`config.mk`:
```
export PLATFORM = asap7
export DESIGN_NAME = io_request_master_flat
export DESIGN_NICKNAME = d
export VERILOG_FILES = /design/src/rtl/io_request_master_if.sv /design/src/rtl/io_request_master.sv /design/src/flat_wrapper.sv
export SDC_FILE = /design/constraint.sdc
export NUM_CORES = 1
export LEC_CHECK = 0
export BUFFER_PORTS_ARGS = -buffer_cell BUFx2_ASAP7_75t_R
export CAP_MARGIN = 20
export CORE_ASPECT_RATIO = 1.4
export CORE_MARGIN = 1
export CORE_UTILIZATION = 30
export CORNER = TC
export CTS_BUF_LIST = BUFx8_ASAP7_75t_R
export CTS_CLUSTER_DIAMETER = 5
export DETAILED_ROUTE_END_ITERATION = 6
export SYNTH_ARGS = -nofsm -noshare
export SYNTH_HDL_FRONTEND = slang
export SYNTH_SLANG_ARGS = --single-unit
```
`constraint.sdc`:
```
# times in ps, capacitances in fF
create_clock -name clk -period 385 [get_ports clk]
set_input_delay 19.25 -clock clk [delete_from_list [all_inputs] [get_ports clk]]
set_output_delay 19.25 -clock clk [all_outputs]
set_load 1 [all_outputs]
```
`src/rtl/io_request_master_if.sv`:
```
// Cache-side request bus and I/O responder handshake for io_request_master.
// Signal names follow the responder contract so both ends agree on meaning.
interface io_request_master_if;
  logic        cpu_req;
  logic        cpu_we;
  logic [27:0] cpu_addr;
  logic [31:0] cpu_wdata;
  logic        cpu_busy;
  logic        cpu_done;
  logic [31:0] cpu_rdata;
  logic        cpu_err;
  logic        err_clr;
  logic        io_rw_data;
  logic        io_valid_data;
  logic        io_ready_data;
  logic [27:0] mem_addr;
  logic [31:0] io_rd_data;
  logic [31:0] io_wr_data;

  modport master (
    input  cpu_req,
    input  cpu_we,
    input  cpu_addr,
    input  cpu_wdata,
    output cpu_busy,
    output cpu_done,
    output cpu_rdata,
    output cpu_err,
    input  err_clr,
    output io_rw_data,
    output io_valid_data,
    input  io_ready_data,
    output mem_addr,
    input  io_rd_data,
    output io_wr_data
  );

  modport slave (
    output cpu_req,
    output cpu_we,
    output cpu_addr,
    output cpu_wdata,
    input  cpu_busy,
    input  cpu_done,
    input  cpu_rdata,
    input  cpu_err,
    output err_clr,
    input  io_rw_data,
    input  io_valid_data,
    output io_ready_data,
    input  mem_addr,
    output io_rd_data,
    input  io_wr_data
  );
endinterface

```
`src/rtl/io_request_master.sv`:
```
// Single-outstanding cache-to-I/O request initiator.
// A watchdog aborts a transfer the responder never completes.
module io_request_master #(
  parameter int unsigned TIMEOUT  = 1024,
  parameter int unsigned CNT_W    = 16,
  parameter logic [31:0] ERR_DATA = 32'hDEADBEEF
) (
  input  logic                clk,
  input  logic                rst,
  io_request_master_if.master bus
);

  typedef enum logic {
    IDLE,
    REQ
  } state_t;

  localparam bit WD_EN = (TIMEOUT > 0);
  localparam logic [CNT_W-1:0] LIMIT =
    WD_EN ? CNT_W'(TIMEOUT - 1) : '0;

  state_t           r_state;
  logic [CNT_W-1:0] r_wd;
  logic             r_valid;
  logic             r_rw;
  logic [27:0]      r_addr;
  logic [31:0]      r_wdata;
  logic             r_busy;
  logic             r_done;
  logic [31:0]      r_rdata;
  logic             r_err;

  logic w_hs;
  logic w_expire;

  assign w_hs     = r_valid & bus.io_ready_data;
  assign w_expire = WD_EN && (r_wd == LIMIT);

  always_ff @(posedge clk) begin
    if (!rst) begin
      r_state <= IDLE;
      r_wd    <= '0;
      r_valid <= 1'b0;
      r_rw    <= 1'b0;
      r_addr  <= '0;
      r_wdata <= '0;
      r_busy  <= 1'b0;
      r_done  <= 1'b0;
      r_rdata <= '0;
      r_err   <= 1'b0;
    end else begin
      r_done <= 1'b0;
      // an abort below overrides a same-cycle clear
      if (bus.err_clr) r_err <= 1'b0;
      unique case (r_state)
        IDLE: begin
          if (bus.cpu_req) begin
            r_rw    <= bus.cpu_we;
            r_addr  <= bus.cpu_addr;
            r_wdata <= bus.cpu_wdata;
            r_valid <= 1'b1;
            r_busy  <= 1'b1;
            r_wd    <= '0;
            r_state <= REQ;
          end
        end
        REQ: begin
          if (w_hs) begin
            if (!r_rw) r_rdata <= bus.io_rd_data;
            r_valid <= 1'b0;
            r_busy  <= 1'b0;
            r_done  <= 1'b1;
            r_state <= IDLE;
          end else if (w_expire) begin
            if (!r_rw) r_rdata <= ERR_DATA;
            r_valid <= 1'b0;
            r_busy  <= 1'b0;
            r_done  <= 1'b1;
            r_err   <= 1'b1;
            r_state <= IDLE;
          end else if (WD_EN) begin
            r_wd <= r_wd + 1'b1;
          end
        end
        default: r_state <= IDLE;
      endcase
    end
  end

  assign bus.io_valid_data = r_valid;
  assign bus.io_rw_data    = r_rw;
  assign bus.mem_addr      = r_addr;
  assign bus.io_wr_data    = r_wdata;
  assign bus.cpu_busy      = r_busy;
  assign bus.cpu_done      = r_done;
  assign bus.cpu_rdata     = r_rdata;
  assign bus.cpu_err       = r_err;

endmodule

```
`src/flat_wrapper.sv`:
```
// flat-port wrapper written by rule: the top's interface ports become plain ports
module io_request_master_flat 
#(
  parameter int unsigned TIMEOUT  = 1024,
  parameter int unsigned CNT_W    = 16,
  parameter logic [31:0] ERR_DATA = 32'hDEADBEEF
)
  (clk, rst, bus_cpu_req, bus_cpu_we, bus_cpu_addr, bus_cpu_wdata, bus_cpu_busy, bus_cpu_done, bus_cpu_rdata, bus_cpu_err, bus_err_clr, bus_io_rw_data, bus_io_valid_data, bus_io_ready_data, bus_mem_addr, bus_io_rd_data, bus_io_wr_data);
  io_request_master_if bus_i ();
  input  logic clk;
  input  logic rst;
  input wire logic [$bits(bus_i.cpu_req)-1:0] bus_cpu_req;
  input wire logic [$bits(bus_i.cpu_we)-1:0] bus_cpu_we;
  input wire logic [$bits(bus_i.cpu_addr)-1:0] bus_cpu_addr;
  input wire logic [$bits(bus_i.cpu_wdata)-1:0] bus_cpu_wdata;
  output wire logic [$bits(bus_i.cpu_busy)-1:0] bus_cpu_busy;
  output wire logic [$bits(bus_i.cpu_done)-1:0] bus_cpu_done;
  output wire logic [$bits(bus_i.cpu_rdata)-1:0] bus_cpu_rdata;
  output wire logic [$bits(bus_i.cpu_err)-1:0] bus_cpu_err;
  input wire logic [$bits(bus_i.err_clr)-1:0] bus_err_clr;
  output wire logic [$bits(bus_i.io_rw_data)-1:0] bus_io_rw_data;
  output wire logic [$bits(bus_i.io_valid_data)-1:0] bus_io_valid_data;
  input wire logic [$bits(bus_i.io_ready_data)-1:0] bus_io_ready_data;
  output wire logic [$bits(bus_i.mem_addr)-1:0] bus_mem_addr;
  input wire logic [$bits(bus_i.io_rd_data)-1:0] bus_io_rd_data;
  output wire logic [$bits(bus_i.io_wr_data)-1:0] bus_io_wr_data;
  assign bus_i.cpu_req = bus_cpu_req;
  assign bus_i.cpu_we = bus_cpu_we;
  assign bus_i.cpu_addr = bus_cpu_addr;
  assign bus_i.cpu_wdata = bus_cpu_wdata;
  assign bus_cpu_busy = bus_i.cpu_busy;
  assign bus_cpu_done = bus_i.cpu_done;
  assign bus_cpu_rdata = bus_i.cpu_rdata;
  assign bus_cpu_err = bus_i.cpu_err;
  assign bus_i.err_clr = bus_err_clr;
  assign bus_io_rw_data = bus_i.io_rw_data;
  assign bus_io_valid_data = bus_i.io_valid_data;
  assign bus_i.io_ready_data = bus_io_ready_data;
  assign bus_mem_addr = bus_i.mem_addr;
  assign bus_i.io_rd_data = bus_io_rd_data;
  assign bus_io_wr_data = bus_i.io_wr_data;
  io_request_master #(.TIMEOUT(TIMEOUT), .CNT_W(CNT_W), .ERR_DATA(ERR_DATA)) u_core (.clk(clk), .rst(rst), .bus(bus_i));
endmodule
```
`asap7_excerpts/config.mk`:
```
# Some lines of asap7/config.mk
# A value set with ?= is a default, which the design's own settings replace.
export DONT_USE_CELLS          = *x1p*_ASAP7* *xp*_ASAP7*
export DONT_USE_CELLS          += SDF* ICG*
export MIN_ROUTING_LAYER       ?= M2
export MIN_CLK_ROUTING_LAYER   ?= M4
export MAX_ROUTING_LAYER       ?= M7
```
`asap7_excerpts/tech.lef`:
```
# Some lines of asap7/lef/asap7_tech_1x_201209.lef
LAYER M2
  TYPE ROUTING ;
  DIRECTION HORIZONTAL ;
  WIDTH 0.018 ;
  PITCH 0.045 0.036 ;
END M2
LAYER M3
  TYPE ROUTING ;
  DIRECTION VERTICAL ;
  PITCH 0.036 ;
  WIDTH 0.018 ;
END M3
LAYER M4
  TYPE ROUTING ;
  DIRECTION HORIZONTAL ;
  PITCH 0.048 ;
  WIDTH 0.024 ;
END M4
LAYER M5
  TYPE ROUTING ;
  DIRECTION VERTICAL ;
  PITCH 0.048 ;
  WIDTH 0.024 ;
END M5
LAYER M6
  TYPE ROUTING ;
  DIRECTION HORIZONTAL ;
  PITCH 0.064 ;
  WIDTH 0.032 ;
END M6
LAYER M7
  TYPE ROUTING ;
  DIRECTION VERTICAL ;
  PITCH 0.064 ;
  WIDTH 0.032 ;
  TYPE ROUTING ;
  DIRECTION VERTICAL ;
END M7
# Some lines of asap7/lef/asap7sc7p5t_28_R_1x_220121a.lef
SITE asap7sc7p5t
  CLASS CORE ;
  SIZE 0.054 BY 0.270 ;
END asap7sc7p5t
```
`asap7_excerpts/setRC.tcl`:
```
# Some lines of asap7/setRC.tcl
# kohm/um and fF/um, for estimates until the routed wires are extracted.
set_layer_rc -layer M2 -resistance 4.62311E-02 -capacitance 1.84542E-01
set_layer_rc -layer M3 -resistance 3.63251E-02 -capacitance 1.53955E-01
set_layer_rc -layer M4 -resistance 2.03083E-02 -capacitance 1.89434E-01
set_layer_rc -layer M5 -resistance 1.93005E-02 -capacitance 1.71593E-01
set_layer_rc -layer M6 -resistance 1.18619E-02 -capacitance 1.76146E-01
set_layer_rc -layer M7 -resistance 1.25311E-02 -capacitance 1.47030E-01
set_wire_rc -signal -resistance 3.23151E-02 -capacitance 1.73323E-01
set_wire_rc -clock -resistance 5.13971E-02 -capacitance 1.44549E-01
```
`asap7_excerpts/cells.lib`:
```
/* Excerpt of the cell library that the flow read, with its values unchanged. Cells: for some kinds
   of gate, the type with the most instances after synthesis of the first run. Some cells of the
   worst setup path after layout of the first run are included. Some of that path's arcs have their
   delay table, with only the index points near the path's slews and loads. Of an arc's conditions,
   only those that set its delay on the path are kept. Further tables are examples, with their first
   few index points only. Units and nominal conditions, the same in each file, are given once. Other
   cells, attributes and tables are omitted. */
/* asap7/lib/NLDM/asap7sc7p5t_AO_RVT_TT_nldm_211120.lib.gz */
library (asap7sc7p5t_AO_RVT_TT_nldm_211120) {
  delay_model : table_lookup;
  capacitive_load_unit (1,ff);
  leakage_power_unit : "1pW";
  time_unit : "1ps";
  voltage_unit : "1V";
  nom_temperature : 25;
  nom_voltage : 0.7;
  operating_conditions (PVT_0P7V_25C) {
    process : 1;
    temperature : 25;
    voltage : 0.7;
  }
  lu_table_template (delay_template_7x7_x1) {
    variable_1 : input_net_transition;
    variable_2 : total_output_net_capacitance;
  }
  cell (AO221x2_ASAP7_75t_R) {
    area : 0.16038;
    pin (Y) {
      direction : output;
      function : "(A1 * A2) + (B1 * B2) + (C)";
      max_capacitance : 92.16;
      timing () {
        related_pin : "A1";
        timing_sense : positive_unate;
        timing_type : combinational;
        when : "(A2 * !B1 * !B2 * !C)";
        cell_rise (delay_template_7x7_x1) {
          index_1 ("10, 20, 40");
          index_2 ("1.44, 2.88");
          values ( \
            "32.7967, 36.9941", \
            "35.8768, 40.0755", \
            "42.5755, 46.7159" \
          );
        }
      }
    }
    pin (A1) {
      direction : input;
      capacitance : 0.47135;
      rise_capacitance : 0.464397;
      fall_capacitance : 0.47135;
    }
    pin (A2) {
      direction : input;
      capacitance : 0.437134;
      rise_capacitance : 0.435145;
      fall_capacitance : 0.437134;
    }
    pin (B1) {
      direction : input;
      capacitance : 0.517559;
      rise_capacitance : 0.51737;
      fall_capacitance : 0.517559;
    }
    pin (B2) {
      direction : input;
      capacitance : 0.484716;
      rise_capacitance : 0.484716;
      fall_capacitance : 0.479205;
    }
    pin (C) {
      direction : input;
      capacitance : 0.481283;
      rise_capacitance : 0.474707;
      fall_capacitance : 0.481283;
    }
  }
}
/* asap7/lib/NLDM/asap7sc7p5t_INVBUF_RVT_TT_nldm_220122.lib.gz */
library (asap7sc7p5t_INVBUF_RVT_TT_nldm_211120) {
  cell (INVx1_ASAP7_75t_R) {
    area : 0.04374;
    leakage_power () {
      value : 51.1588;
    }
    pin (Y) {
      direction : output;
      function : "!A";
      max_capacitance : 46.08;
    }
    pin (A) {
      direction : input;
      capacitance : 0.619928;
      rise_capacitance : 0.619928;
      fall_capacitance : 0.619647;
    }
  }
}
/* asap7/lib/NLDM/asap7sc7p5t_OA_RVT_TT_nldm_211120.lib.gz */
library (asap7sc7p5t_OA_RVT_TT_nldm_211120) {
  cell (OA21x2_ASAP7_75t_R) {
    area : 0.10206;
    leakage_power () {
      value : 177.822;
    }
    pin (Y) {
      direction : output;
      function : "(A1 * B) + (A2 * B)";
      max_capacitance : 92.16;
    }
    pin (A1) {
      direction : input;
      capacitance : 0.554684;
      rise_capacitance : 0.547145;
      fall_capacitance : 0.554684;
    }
    pin (A2) {
      direction : input;
      capacitance : 0.584891;
      rise_capacitance : 0.583924;
      fall_capacitance : 0.584891;
    }
    pin (B) {
      direction : input;
      capacitance : 0.572654;
      rise_capacitance : 0.572654;
      fall_capacitance : 0.565111;
    }
  }
}
/* asap7/lib/NLDM/asap7sc7p5t_SEQ_RVT_TT_nldm_220123.lib */
library (asap7sc7p5t_SEQ_RVT_TT_nldm_220123) {
  lu_table_template (delay_template_7x7) {
    variable_1 : input_net_transition;
    variable_2 : total_output_net_capacitance;
  }
  power_lut_template (passive_power_template_7x1) {
    variable_1 : input_transition_time;
  }
  cell (DFFHQNx1_ASAP7_75t_R) {
    area : 0.2916;
    leakage_power () {
      value : 229.737;
    }
    pin (QN) {
      direction : output;
      function : "IQN";
      max_capacitance : 46.08;
      timing () {
        related_pin : "CLK";
        timing_sense : non_unate;
        timing_type : rising_edge;
        cell_fall (delay_template_7x7) {
          index_1 ("5, 10, 20, 40");
          index_2 ("1.44, 2.88, 5.76");
          values ( \
            "50.6291, 58.9449, 71.3712", \
            "52.3665, 60.6831, 73.1098", \
            "55.6394, 63.9543, 76.3841", \
            "61.2689, 69.5821, 82.014" \
          );
        }
      }
    }
    pin (CLK) {
      direction : input;
      capacitance : 0.474736;
      rise_capacitance : 0.474467;
      fall_capacitance : 0.474736;
      internal_power () {
        when : "(!D * !QN)";
        fall_power (passive_power_template_7x1) {
          index_1 ("5, 10");
          values ( \
            "0.573837, 0.570405" \
          );
        }
      }
    }
    pin (D) {
      direction : input;
      capacitance : 0.558822;
      rise_capacitance : 0.558822;
      fall_capacitance : 0.555706;
    }
    ff (IQN,IQNN) {
      clocked_on : "CLK";
      next_state : "!D";
    }
  }
}
/* asap7/lib/NLDM/asap7sc7p5t_SIMPLE_RVT_TT_nldm_211120.lib.gz */
library (asap7sc7p5t_SIMPLE_RVT_TT_nldm_211120) {
  lu_table_template (delay_template_7x7_x1) {
    variable_1 : input_net_transition;
    variable_2 : total_output_net_capacitance;
  }
  cell (AND2x2_ASAP7_75t_R) {
    area : 0.08748;
    pin (Y) {
      direction : output;
      function : "(A * B)";
      max_capacitance : 92.16;
      timing () {
        related_pin : "B";
        timing_sense : positive_unate;
        timing_type : combinational;
        cell_rise (delay_template_7x7_x1) {
          index_1 ("40, 80, 160");
          index_2 ("2.88, 5.76, 11.52");
          values ( \
            "32.8519, 39.2134, 50.9233", \
            "39.6315, 46.0417, 57.8838", \
            "48.6958, 55.1477, 66.9493" \
          );
        }
      }
    }
    pin (A) {
      direction : input;
      capacitance : 0.483326;
      rise_capacitance : 0.483326;
      fall_capacitance : 0.470103;
    }
    pin (B) {
      direction : input;
      capacitance : 0.526322;
      rise_capacitance : 0.526025;
      fall_capacitance : 0.526322;
    }
  }
  cell (OR2x2_ASAP7_75t_R) {
    area : 0.08748;
    leakage_power () {
      value : 150.186;
    }
    pin (Y) {
      direction : output;
      function : "(A) + (B)";
      max_capacitance : 92.16;
    }
    pin (A) {
      direction : input;
      capacitance : 0.506717;
      rise_capacitance : 0.495458;
      fall_capacitance : 0.506717;
    }
    pin (B) {
      direction : input;
      capacitance : 0.520764;
      rise_capacitance : 0.520764;
      fall_capacitance : 0.519559;
    }
  }
  cell (OR3x1_ASAP7_75t_R) {
    area : 0.08748;
    pin (Y) {
      direction : output;
      function : "(A) + (B) + (C)";
      max_capacitance : 46.08;
      timing () {
        related_pin : "B";
        timing_sense : positive_unate;
        timing_type : combinational;
        cell_fall (delay_template_7x7_x1) {
          index_1 ("10, 20, 40");
          index_2 ("5.76, 11.52");
          values ( \
            "48.3869, 67.5059", \
            "50.7821, 69.9154", \
            "55.3883, 74.5117" \
          );
        }
      }
    }
    pin (A) {
      direction : input;
      capacitance : 0.591509;
      rise_capacitance : 0.591509;
      fall_capacitance : 0.589412;
    }
    pin (B) {
      direction : input;
      capacitance : 0.553062;
      rise_capacitance : 0.541743;
      fall_capacitance : 0.553062;
    }
    pin (C) {
      direction : input;
      capacitance : 0.553348;
      rise_capacitance : 0.540973;
      fall_capacitance : 0.553348;
    }
  }
}
```
After elaboration in Yosys (flattened, before gate mapping)
Cells that the tools add are included.
Storage, ports and cells
  word-level logic and storage cells: 46
  output and inout bits: 97
  flip-flop bits (word level): 113
  bits of input ports: 98
Cells by class
  eq/ne operators: 5
  reductions and logical operators: 6
  bitwise logic cells: 3
  add/subtract/negate cells: 1
  muxes and demuxes: 22
Operators with widths (count)
  $mux W32: 4
  $mux W16: 3
  $pmux W16 S2: 1
  $add A16 B1 Y16 const B: 1
  $eq A16 B10 Y1 const B: 1
  $mux W1: 12
  $ne A2 B2 Y1 const B: 3
  $reduce_and A2 Y1: 3
  $reduce_and A3 Y1: 2
  $pmux W1 S2: 2
  $ne A3 B3 Y1 const B: 1
  $not A1 Y1: 2
  $reduce_bool A2 Y1: 1
  $and A1 B1 Y1: 1

Logic depth before layout (Yosys ltp)
Gate-level depths: netlist of the first run.
  word-level depth: 4
  mapped depth: 8
  gate-level depth less buffers: 5

Least setup slack after synthesis of the first run
OpenSTA, ideal clock, no wires.
  path kind: register -> register
  from: register u_core.r_wd[3]
  to: register u_core.r_wd[6]
  clock period less this slack: 289.9 ps
  setup time: 18.0 ps
  stages on the path, launching flop included: 9
  buffers on the path: 3
  data required time: 367.0 ps
  path slack: 95.1 ps
  arrival: 272.0 ps
  cells stage by stage: DFFHQNx1 -> BUFx6f -> OR5x1 -> OR3x1 -> BUFx6f -> OAI21x1 -> BUFx3 -> OA211x2 -> OA21x2
On the way
  word-level cells in the longest chain between the ends: 4
  elaborated cells between the ends (all ways): 7
  those cells by class: add/sub: 1; eq/ne: 2; mux: 3; reduce/logical: 1
RTL lines
  start: declaration: line io_request_master.sv:23  | logic [CNT_W-1:0] r_wd;
  start signal: assignment: line io_request_master.sv:82  | r_wd <= r_wd + 1'b1;
  $add A16 B1 Y16: line io_request_master.sv:82
  $mux W16: line io_request_master.sv:74  | end else if (w_expire) begin
  $mux W16: line io_request_master.sv:68  | if (w_hs) begin
  $pmux W16 S2: line io_request_master.sv:55  | unique case (r_state)
Parallel ways exist; a longest one is shown, timed or not. The select of a mux whose other input is x is not followed.
A chain may end at the register's enable or synchronous reset.

Final worst setup path of the first run
  from: register u_core.r_wd[7]
  to: register u_core.r_wd[4]
On the way
  word-level cells in the longest chain between the ends: 3
RTL lines
  $eq A16 B10 Y1: line io_request_master.sv:37  | assign w_expire = WD_EN && (r_wd == LIMIT);
  $ne A2 B2 Y1 (no source line)
  $reduce_and A3 Y1 (no source line)
Every way passes these cells.

Use of the excerpt's cells after synthesis of the first run
Instances and area
  DFFHQNx1: count 113, area of all instances 32.951 sq um
  INVx1: count 109, area of all instances 4.768 sq um
  OA21x2: count 75, area of all instances 7.654 sq um
  OR2x2: count 67, area of all instances 5.861 sq um
  AND2x2: count 14, area of all instances 1.225 sq um
  OR3x1: count 10, area of all instances 0.875 sq um
  AO221x2: count 1, area of all instances 0.160 sq um
  other types (24): count 160, area of all instances 16.723 sq um
  total: count 549, area of all instances 70.217 sq um

Worst setup path after layout of the first run, arc by arc
Loads are pin plus wire capacitance. Wire resistance can move a delay away from a plain table lookup.
Launch
  path kind: register -> register
  clock arrival at the launching flip-flop: 61.8 ps
Arcs
  DFFHQNx1: arc CLK->QN, transitions rise->fall, input wire delay 0.0 ps, slew at the input 15.2 ps, fanout 3, load 2.49 fF, arc delay 60.0 ps
  OR5x1: arc E->Y, transitions fall->fall, input wire delay 0.2 ps, slew at the input 32.9 ps, fanout 4, load 2.88 fF, arc delay 62.1 ps
  OR3x1: arc B->Y, transitions fall->fall, input wire delay 0.4 ps, slew at the input 32.3 ps, fanout 7, load 6.00 fF, arc delay 54.1 ps
  OAI21x1: arc A2->Y, transitions fall->rise, input wire delay 0.6 ps, slew at the input 48.7 ps, fanout 13, load 9.95 fF, arc delay 57.3 ps
  AND2x2: arc B->Y, transitions rise->rise, input wire delay 1.2 ps, slew at the input 98.6 ps, fanout 5, load 3.81 fF, arc delay 43.6 ps
  AO221x2: arc A1->Y, transitions rise->rise, input wire delay 0.2 ps, slew at the input 24.2 ps, fanout 1, load 0.63 fF, arc delay 34.9 ps
At the end point
  arrival: 376.4 ps
  data required time: 434.3 ps
  path slack: 57.9 ps

==> run summary, run 1 <==
Antenna Cells - 0
M4 Resource Use GR - 2.88%
worst r2r src - u_core.r_wd[7]
drt wl/cell - 1.78 um
DP HPWL - 1150 um
Critical Path Sink - u_core.r_wd[4]
most common cell in the synthesized netlist - DFFHQNx1
clock-pin slew of the registers on the worst-case setup and hold paths - 16 ps
P&R area growth vs syn - 31.9%
M3 Wirelength - 771 um
# port buffers - 194
M4 routed WL - 123 um
share of the synthesized area in the top cell type - 46.9%
sw power - 0.215 mW
placed cell area - 85.9 um2
# DRC - 0
Core ar. - 229 um2
DRC violation total after the first TritonRoute iteration - 75
gpl congestion - 0.529
status - completed
total power per unit cell area - 9000 nW/um2
Total GRT Usage - 6.59%
Crit. Startpoint - u_core.r_wd[7]
largest fanout on the critical path - 13
Root Driver - BUFx8
Flop pwr share - 45.7%
fin area - 92.6 um2
Mean Syn Cell Area - 0.128 um2
sequential-to-total area share from yosys stat - 46.9%
post-synth cell types - 31
Final Cycle Share - 85.0%
Synth warnings - 1
vias per cell - 5.89
drt pass-1 iters - 3
final-report max-slew violation count - 0
layout cell share with drive strength beyond 1 - 63.9%
Final Hold Violating Endpoints - 0
DR vias - 5357
Synth area leaders - DFFHQNx1 (47%), OA211x2 (11%), OA21x2 (11%)
worst skew pair latency - 62 ps
syn_nets - 647
Worst EP arrival - 376 ps
Net count, final - 863
Post-Synthesis Cells - 549
Critical Path Sink Type - flip-flop
max frequency - 3.06 GHz
M2 wire length - 581 um
Logic pwr share - 15.4%
HP Class - primary input to flip-flop
Post-Syn Area - 70.2 um2
P_int - 0.618 mW
final wirelength - 1620 um
die width - 14.9 um
Starting Density - 30.7%
pin count of the biggest net entering global routing - 41
ANT nets after route - 0
vias in the first global route - 5247
hold_buf cts - 34
Startpoint Class - flip-flop
first-pass GRT wire length - 2500 um
die height - 20.1 um
Post-CTS Resized - 0
Worst slew margin - 59.7%
Clk pwr share - 39.0%
WP data required - 434 ps
Inserted Clock Buffers - 17
commonest cells in the netlist - DFFHQNx1 (113), INVx1 (109), OA21x2 (75), OA211x2 (69), OR2x2 (67)
Yosys reg bits - 113
slew of the pin with the lowest slew margin - 129 ps
busiest layer in global routing - M3
Sw Share - 25.8%
leakage - 87.8 nW
row cnt - 66
Final TNS setup - 0 ps
ys flop type - DFFHQNx1
IR drop worst, VDD - 2.70 mV
TritonCTS Sinks - 113
grt total ovfl - 0
M3 usage - 13.1%
# Post-CTS Setup Buffers - 0
min Tclk post-route - 327 ps
clock buffer depth - 2
R2R Setup Slk - 58 ps
io pins - 195
final setup fails - 0
RSZ-0062 raised after global routing - no
Register-to-Register Path Depth - 5
R2R Path End - u_core.r_wd[4]
full die area - 300 um2
Max Cap Viol - 0
Synth area leader - DFFHQNx1
Clock Skews - 3.71 ps
M2 usage in global routing - 12.3%
CTS tree - done
critical path class - flip-flop to flip-flop
ys async rst share - 0%
H-tree depth - 4
-- per-stage QoR --
stage	setup WS (ps)	power [mW]	hold slack, ps	instances	util, %
global route	48.2	0.860	5.10	910	40.4
global placement	56.4	0.515	50.0	844	37.5
floorplan	95.1	0.472	34.2	549	-
detailed placement	56.7	0.515	50.1	844	37.5
finish	57.9	0.834	10.2	910	40.4
CTS	58.3	0.843	5.70	910	40.4
-- power by group through the flow --
stage / Combinational [mW] / Clock [mW] / Sequential (mW)
3_5_place_dp: 0.123 / 0 / 0.391
3_3_place_gp: 0.124 / 0 / 0.391
5_1_grt: 0.135 / 0.343 / 0.381
4_1_cts: 0.130 / 0.333 / 0.381
2_1_floorplan: 0.0818 / 0 / 0.390
6_report: 0.128 / 0.325 / 0.381
-- worst max-delay path, cell delays in order, from the launching register on --
cell      delay (ps)
DFFHQNx1          60
OR5x1             62
OR3x1             54
OAI21x1           57
AND2x2            44
AO221x2           35
-- layout by cell type, fill, tap and decap left out, drive strengths merged, types with 2 or more instances in the layout --
| master | n |
|---|---|
| OR3 | 10 |
| AND3 | 5 |
| AND4 | 8 |
| NAND2 | 3 |
| NOR2 | 9 |
| OR2 | 67 |
| AO221 | 2 |
| OA211 | 69 |
| INV | 123 |
| AND2 | 14 |
| NOR3 | 2 |
| BUF | 255 |
| OA21 | 75 |
| OR4 | 3 |
| AO21 | 7 |
| DFFHQN | 113 |
| AOI21 | 2 |
| OAI21 | 3 |
-- cell type report --
cell class | instances | area [um2]
Clock buffer | 18 | 3.15
Clock inverter | 14 | 1.11
Fill cell | 1183 | 136
Inverter | 109 | 4.77
Multi-Input combinational cell | 287 | 29.3
Sequential cell | 113 | 33.0
Tap cell | 132 | 3.85
Timing Repair Buffer | 237 | 17.5
-- kinds of logic (layout without fill, tap and decap cells) --
group | Yosys count | count (layout) | synth area share, %
compound gates | 162 | 162 | 25.4
xor+xnor | 1 | 1 | 0.228
flops | 113 | 113 | 46.9
simple gates | 124 | 124 | 16.1
buf+inv | 149 | 378 | 11.3
-- sequential cells by signal, indices dropped and copies added, names as in the netlist --
signal and cells:
u_core.bus.cpu_done 1, u_core.bus.mem_addr 28, u_core.bus.io_rw_data 1, u_core.bus.io_wr_data 32, u_core.bus.cpu_busy 1, u_core.bus.cpu_err 1
u_core.r_wd 16, u_core.bus.cpu_rdata 32, u_core.r_state 1
-- worst min-delay path by stage --
stage / start / slack [ps] / endpoint / cells past startpoint
finish: bus_cpu_wdata[23] / 10 / u_core.bus.io_wr_data[23] / 3
global route: bus_cpu_wdata[14] / 5 / u_core.bus.io_wr_data[14] / 3
CTS: bus_cpu_wdata[13] / 6 / u_core.bus.io_wr_data[13] / 3
detailed placement: bus_err_clr / 50 / u_core.bus.cpu_err / 3
global placement: bus_err_clr / 50 / u_core.bus.cpu_err / 3
floorplan: bus_err_clr / 34 / u_core.bus.cpu_err / 2
-- layer usage --
metal  up-vias  share of wire (%)
M7           -                  0
M5           0                8.8
M6           0                  0
M2        2709                 36
M1        2227                  -
M4         140                7.6
M3         281                 48
No activity file was read; power rests on OpenSTA's default activity.
==> inputs of run 2 (changes only) <==
==> constraint.sdc (replaced) <==
# times in ps, capacitances in fF
create_clock -name clk -period 297 [get_ports clk]
set_input_delay 14.85 -clock clk [delete_from_list [all_inputs] [get_ports clk]]
set_output_delay 14.85 -clock clk [all_outputs]
set_load 1 [all_outputs]
==> run summary, run 2 (same netlist as run 1, synthesis figures left out) <==
CTS tree - done
# placed instances - 854 (+1.2%)
final wirelength - 1640 um (+1.1%)
Startpoint Class - flip-flop
HP Class - primary input to flip-flop
Worst Hold End - u_core.bus.io_wr_data[22]
status - completed
drt wl/cell - 1.77 um (-0.42%)
H-tree depth - 4 (unchanged)
Crit. Startpoint - u_core.r_wd[4]
Total Power - 1.09 mW (+30%)
Register-to-Register Path Depth - 6 (+1)
DRC violation total after the first TritonRoute iteration - 98 (+31%)
IR drop worst, VDD - 3.02 mV (+12%)
RSZ-0062 raised after global routing - no
gpl congestion - 0.532 (+0.45%)
largest fanout on the critical path - 5 (-8)
vias per cell - 5.91 (+0.43%)
most frequent cells in the layout - BUFx2 (232), DFFHQNx1 (113), INVx1 (110)
Post-CTS Resized - 0 (unchanged)
full die area - 300 um2 (unchanged)
first-pass GRT wire length - 2570 um (+2.6%)
Final Core Density - 41.1% (+0.62 points)
WHS - 4.57 ps (-5.61 ps)
DP HPWL - 1160 um (+0.25%)
Total GRT Usage - 6.74% (+0.15 points)
pin count of the biggest net entering global routing - 61 (+49%)
Antenna Cells - 0 (unchanged)
leakage - 90.4 nW (+3.0%)
hold_buf cts - 35 (+2.9%)
Max Cap Viol - 0 (unchanged)
Core ar. - 229 um2 (unchanged)
WP data required - 346 ps (-88 ps)
hold path startpoint - bus_cpu_wdata[22]
final-report max-slew violation count - 0 (unchanged)
DR vias - 5463 (+2.0%)
worst r2r src - u_core.r_wd[4]
Inserted Clock Buffers - 17 (unchanged)
critical path class - flip-flop to flip-flop
# port buffers - 194 (unchanged)
Root Driver - BUFx8
R2R Setup Slk - 10 ps (-48 ps)
Final TNS setup - 0 ps (unchanged)
Cell Count, Final, Fillers Out - 924 (+1.5%)
P&R area growth vs syn - 33.9%
Starting Density - 30.7% (unchanged)
clock buffer depth - 2 (unchanged)
# DRC - 0 (unchanged)
Worst slew margin - 57.0% (-2.7 points)
io pins - 195 (unchanged)
grt total ovfl - 0 (unchanged)
min Tclk post-route - 287 ps (-40.1 ps)
Critical Path Sink Type - flip-flop
max frequency - 3.48 GHz (+14%)
Fillers - 1158 (-2.1%)
most common cell after layout, fill and taps aside - BUFx2
row cnt - 66 (unchanged)
drt pass-1 iters - 4 (+1)
Final Hold Violating Endpoints - 0 (unchanged)
Final Cycle Share - 96.6% (+12 points)
ANT nets after route - 0 (unchanged)
# Post-CTS Setup Buffers - 0 (unchanged)
die height - 20.1 um (unchanged)
die width - 14.9 um (unchanged)
Worst EP arrival - 336 ps (-40 ps)
TritonCTS Sinks - 113 (unchanged)
hold path depth - 3 (unchanged)
Net count, final - 877 (+1.6%)
Clock Skews - 5.36 ps (+1.65 ps)
total power per unit cell area - 11600 nW/um2 (+28%)
worst skew pair latency - 64 ps (+2 ps)
R2R Path End - u_core.r_wd[13]
clock-pin slew of the registers on the worst-case setup and hold paths - 15 ps (about the same)
vias in the first global route - 5312 (+1.2%)
layout cell share with drive strength beyond 1 - 64.5% (+0.64 points)
slew of the pin with the lowest slew margin - 138 ps (+8.75 ps)
final setup fails - 0 (unchanged)
run 2: worst max path at each step:
stage	slack [ps]	end
CTS	10	u_core.r_wd[6]
detailed placement	9	u_core.r_wd[13]
floorplan	7	u_core.r_wd[6]
finish	10	u_core.r_wd[13]
global placement	12	u_core.r_wd[6]
global route	2	u_core.r_wd[13]
run 2: routing by layer:
metal / GRT usage [%] / share of wire (%) / routed length (um) / vias to the layer above
M2: 12.9 / 36 / 597 / 2775
M6: 0 / 0 / 0 / 0
M1: - / - / - / 2255
M4: 2.69 / 7.0 / 114 / 141
M7: 0 / 0 / 0 / -
M3: 13.5 / 48 / 785 / 292
M5: 4.06 / 8.5 / 139 / 0
run 2: final cells by class:
| type | count | area, um2 | share of cell area, % |
|---|---|---|---|
| sequential | 113 | 33.0 | 35.0 |
| clock inverter | 12 | 0.787 | 0.837 |
| multi-input combinational | 287 | 29.3 | 31.2 |
| tap | 132 | 3.85 | 4.09 |
| timing repair buffer | 251 | 18.9 | 20.1 |
| inverter | 109 | 4.77 | 5.07 |
| clock buffer | 20 | 3.50 | 3.72 |
run 2: power breakdown:
part / switching [mW] / total [mW] / leakage, nW / internal, mW
Clock: 0.183 / 0.422 / 5.54 / 0.239
Sequential: 0.00775 / 0.493 / 25.2 / 0.486
Combinational: 0.0745 / 0.171 / 59.6 / 0.0969
run 2: per-stage QoR:
stage | setup slack, ps | instance area [um2]
floorplan | 7.10 | 70.2
global placement | 11.8 | 87.0
detailed placement | 9.31 | 87.0
CTS | 10.4 | 93.8
global route | 1.55 | 94.0
finish | 10.0 | 94.0
run 2: critical path: stages, from the launching register on:
cell and delay [ps]:
DFFHQNx1 64, OR5x1 59, OR3x1 43, OAI21x1 27, BUFx3 30, AND4x1 31, OR3x1 17
==> inputs of run 3 (changes only) <==
--- a/config.mk
+++ b/config.mk
@@ -5,6 +5,7 @@
 export SDC_FILE = /design/constraint.sdc
 export NUM_CORES = 1
 export LEC_CHECK = 0
+export ABC_AREA = 1
 export BUFFER_PORTS_ARGS = -buffer_cell BUFx2_ASAP7_75t_R
 export CAP_MARGIN = 20
 export CORE_ASPECT_RATIO = 1.4
==> run summary, run 3 <==
max incr delay on CP - 65 ps (about the same)
Flop pwr share - 43.2% (-2.2 points)
final wirelength - 1860 um (+13%)
die width - 15.4 um (+2.9%)
clock buffer depth - 2 (unchanged)
min Tclk post-route - 272 ps (-15.1 ps)
DR vias - 6250 (+14%)
leakage - 96.9 nW (+7.2%)
Logic pwr share - 19.6% (+3.8 points)
syn_nets - 702 (+8.5%)
sequential-to-total area share from yosys stat - 44.0% (-2.9 points)
commonest cells in the netlist - OA21x2 (126), INVx1 (121), DFFHQNx1 (113), NAND2x1 (48), AOI21x1 (43)
Root Driver - BUFx8
clock-pin slew of the registers on the worst-case setup and hold paths - 15 ps (about the same)
M3 Wirelength - 902 um (+15%)
gpl congestion - 0.541 (+1.8%)
critical path class - flip-flop to flip-flop
worst skew pair latency - 62 ps (about the same)
DRC violation total after the first TritonRoute iteration - 103 (+5.1%)
vias per cell - 5.70 (-3.6%)
final setup fails - 0 (unchanged)
Antenna Cells - 0 (unchanged)
H-tree depth - 4 (unchanged)
CTS tree - done
largest fanout on the critical path - 10 (+5)
Fillers - 1244 (+7.4%)
HP Class - primary input to flip-flop
setup ws final - 25.1 ps (+15.1 ps)
Synth warnings - 1 (unchanged)
Post-Place Worst Slack - 22.6 ps (+13.3 ps)
Worst slew margin - 66.2% (+9.2 points)
grt total ovfl - 0 (unchanged)
Core ar. - 244 um2 (+6.5%)
fin area - 107 um2 (+14%)
M4 routed WL - 219 um (+92%)
Sw Share - 26.1% (+1.6 points)
# port buffers - 194 (unchanged)
full die area - 318 um2 (+5.9%)
IR drop worst, VDD - 3.53 mV (+17%)
row cnt - 68 (+3.0%)
total power per unit cell area - 10700 nW/um2 (-7.7%)
drt wl/cell - 1.69 um (-4.5%)
Mean Syn Cell Area - 0.124 um2 (-3.0%)
Worst path top cell family by delay - simple AND/OR/NAND/NOR gates
io pins - 195 (unchanged)
Yosys reg bits - 113 (unchanged)
Startpoint Class - flip-flop
first-pass GRT wire length - 2990 um (+17%)
Final Hold Violating Endpoints - 0 (unchanged)
worst path buffer plus inverter count - 0 (-1)
slew of the pin with the lowest slew margin - 108 ps (-29.5 ps)
WHS - 4.48 ps (-0.0930 ps)
M2 wire length - 648 um (+8.5%)
status - completed
placed cell area - 91.8 um2 (+5.5%)
Final Core Density - 44.1% (+3.0 points)
layout cell share with drive strength beyond 1 - 55.8% (-8.7 points)
WP data required - 345 ps (-2 ps)
Starting Density - 30.7% (+0.062 points)
ys flop type - DFFHQNx1
most common cell in the synthesized netlist - OA21x2
vias in the first global route - 6358 (+20%)
final-report max-slew violation count - 0 (unchanged)
Inserted Clock Buffers - 17 (unchanged)
ANT nets after route - 0 (unchanged)
Clk pwr share - 37.3% (-1.5 points)
Net count, final - 1047 (+19%)
Critical Path Sink Type - flip-flop
max frequency - 3.68 GHz (+5.6%)
sw power - 0.299 mW (+13%)
RSZ-0062 raised after global routing - no
crit-path cells - NOR2x2 -> AND2x4 -> NAND2x2 -> NOR2x1 -> OAI21x1 -> AND3x1
Max Cap Viol - 0 (unchanged)
post-synth cell types - 24 (-23%)
Worst EP arrival - 320 ps (-17 ps)
die height - 20.7 um (+3.0%)
Synth area leader - DFFHQNx1
Synth area leaders - DFFHQNx1 (44%), OA21x2 (17%), INVx1 (7.1%)
Clock Skews - 4.29 ps (-1.07 ps)
drt pass-1 iters - 3 (-1)
Final Cycle Share - 91.5% (-5.1 points)
DR top layer - M5
Post-Synthesis Cells - 604 (+10%)
most frequent cells in the layout - BUFx2 (349), OA21x2 (126), INVx1 (122)
share of the synthesized area in the top cell type - 44.0% (-2.9 points)
Total GRT Usage - 7.32% (+0.58 points)
P_int - 0.847 mW (+3.2%)
DP HPWL - 1270 um (+9.8%)
ys async rst share - 0% (unchanged)
# DRC - 0 (unchanged)
P&R area growth vs syn - 43.4%
pin count of the biggest net entering global routing - 58 (-4.9%)
most common cell after layout, fill and taps aside - BUFx2
TritonCTS Sinks - 113 (unchanged)
Post-CTS Resized - 0 (unchanged)
Post-Syn Area - 74.9 um2 (+6.7%)
Final TNS setup - 0 ps (unchanged)
slowest CP cell - DFFHQNx1
## run 3: cell types whose count changed in the layout (fill, tap and decap cells not counted), sizes merged, moves of 5 or more
cell,before,now
OA21,75,126
AO21,7,12
INV,121,134
OA211,69,0
OR2,67,1
OR3,10,1
AND2,14,7
OAI21,3,19
NAND2,3,50
OR4,3,32
AOI21,2,43
BUF,271,387
AND4,8,0
NOR2,9,29
## run 3: worst min-delay path: cells and delay by family
family,cells,cell delay (ps)
compound gates,1,9
simple gates,1,16
buf+inv,3,38
## run 3: through the flow
step	instances	total power, mW
after detailed placement	910	0.699
after global routing	1097	1.18
after global placement	910	0.699
final	1097	1.15
after floorplan	604	0.638
after CTS	1097	1.16
## run 3: final timing paths
check / startpoint / endpoint / slack [ps] / cells past startpoint
min reg2reg: u_core.bus.cpu_rdata[21] / u_core.bus.cpu_rdata[21] / 52 / 1
max reg2reg: u_core.r_wd[1] / u_core.bus.cpu_busy / 25 / 6
min: bus_io_rd_data[14] / u_core.bus.cpu_rdata[14] / 4 / 5
max: u_core.r_wd[1] / u_core.bus.cpu_busy / 25 / 6
## run 3: area by class of cell
type,count,area (um2),share of cell area [%]
clock buffer,20,3.50,3.26
clock inverter,11,0.787,0.733
inverter,123,5.44,5.06
multi-input combinational,327,33.3,31.0
sequential,113,33.0,30.7
tap,136,3.97,3.69
timing repair buffer,367,27.5,25.6
## run 3: kinds of logic after synthesis
kind of cell / Yosys count / share of synthesized area (%)
AOI/OAI and AO/OA: 202 / 28.6
buffers and inverters: 164 / 11.6
and+or+nand+nor: 125 / 15.8
DFF: 113 / 44.0
## run 3: routing by layer
| layer | vias to the layer above | global-route usage, % |
|---|---|---|
| M1 | 2622 | - |
| M2 | 3204 | 13.7 |
| M3 | 334 | 14.9 |
| M4 | 90 | 4.18 |
| M5 | 0 | 3.05 |
| M6 | 0 | 0 |
| M7 | - | 0 |
## run 3: power groups by stage
stage               clock, mW  combinational, mW  sequential (mW)
floorplan                   0              0.130            0.507
global placement            0              0.191            0.508
detailed placement          0              0.190            0.508
CTS                     0.437              0.225            0.495
global route            0.451              0.236            0.495
finish                  0.427              0.224            0.495
## run 3: repair_timing
item / CTS / global route
setup buffers: 0 / 0
hold endpoints to repair: 95 / 0
hold buffers: 156 / 0
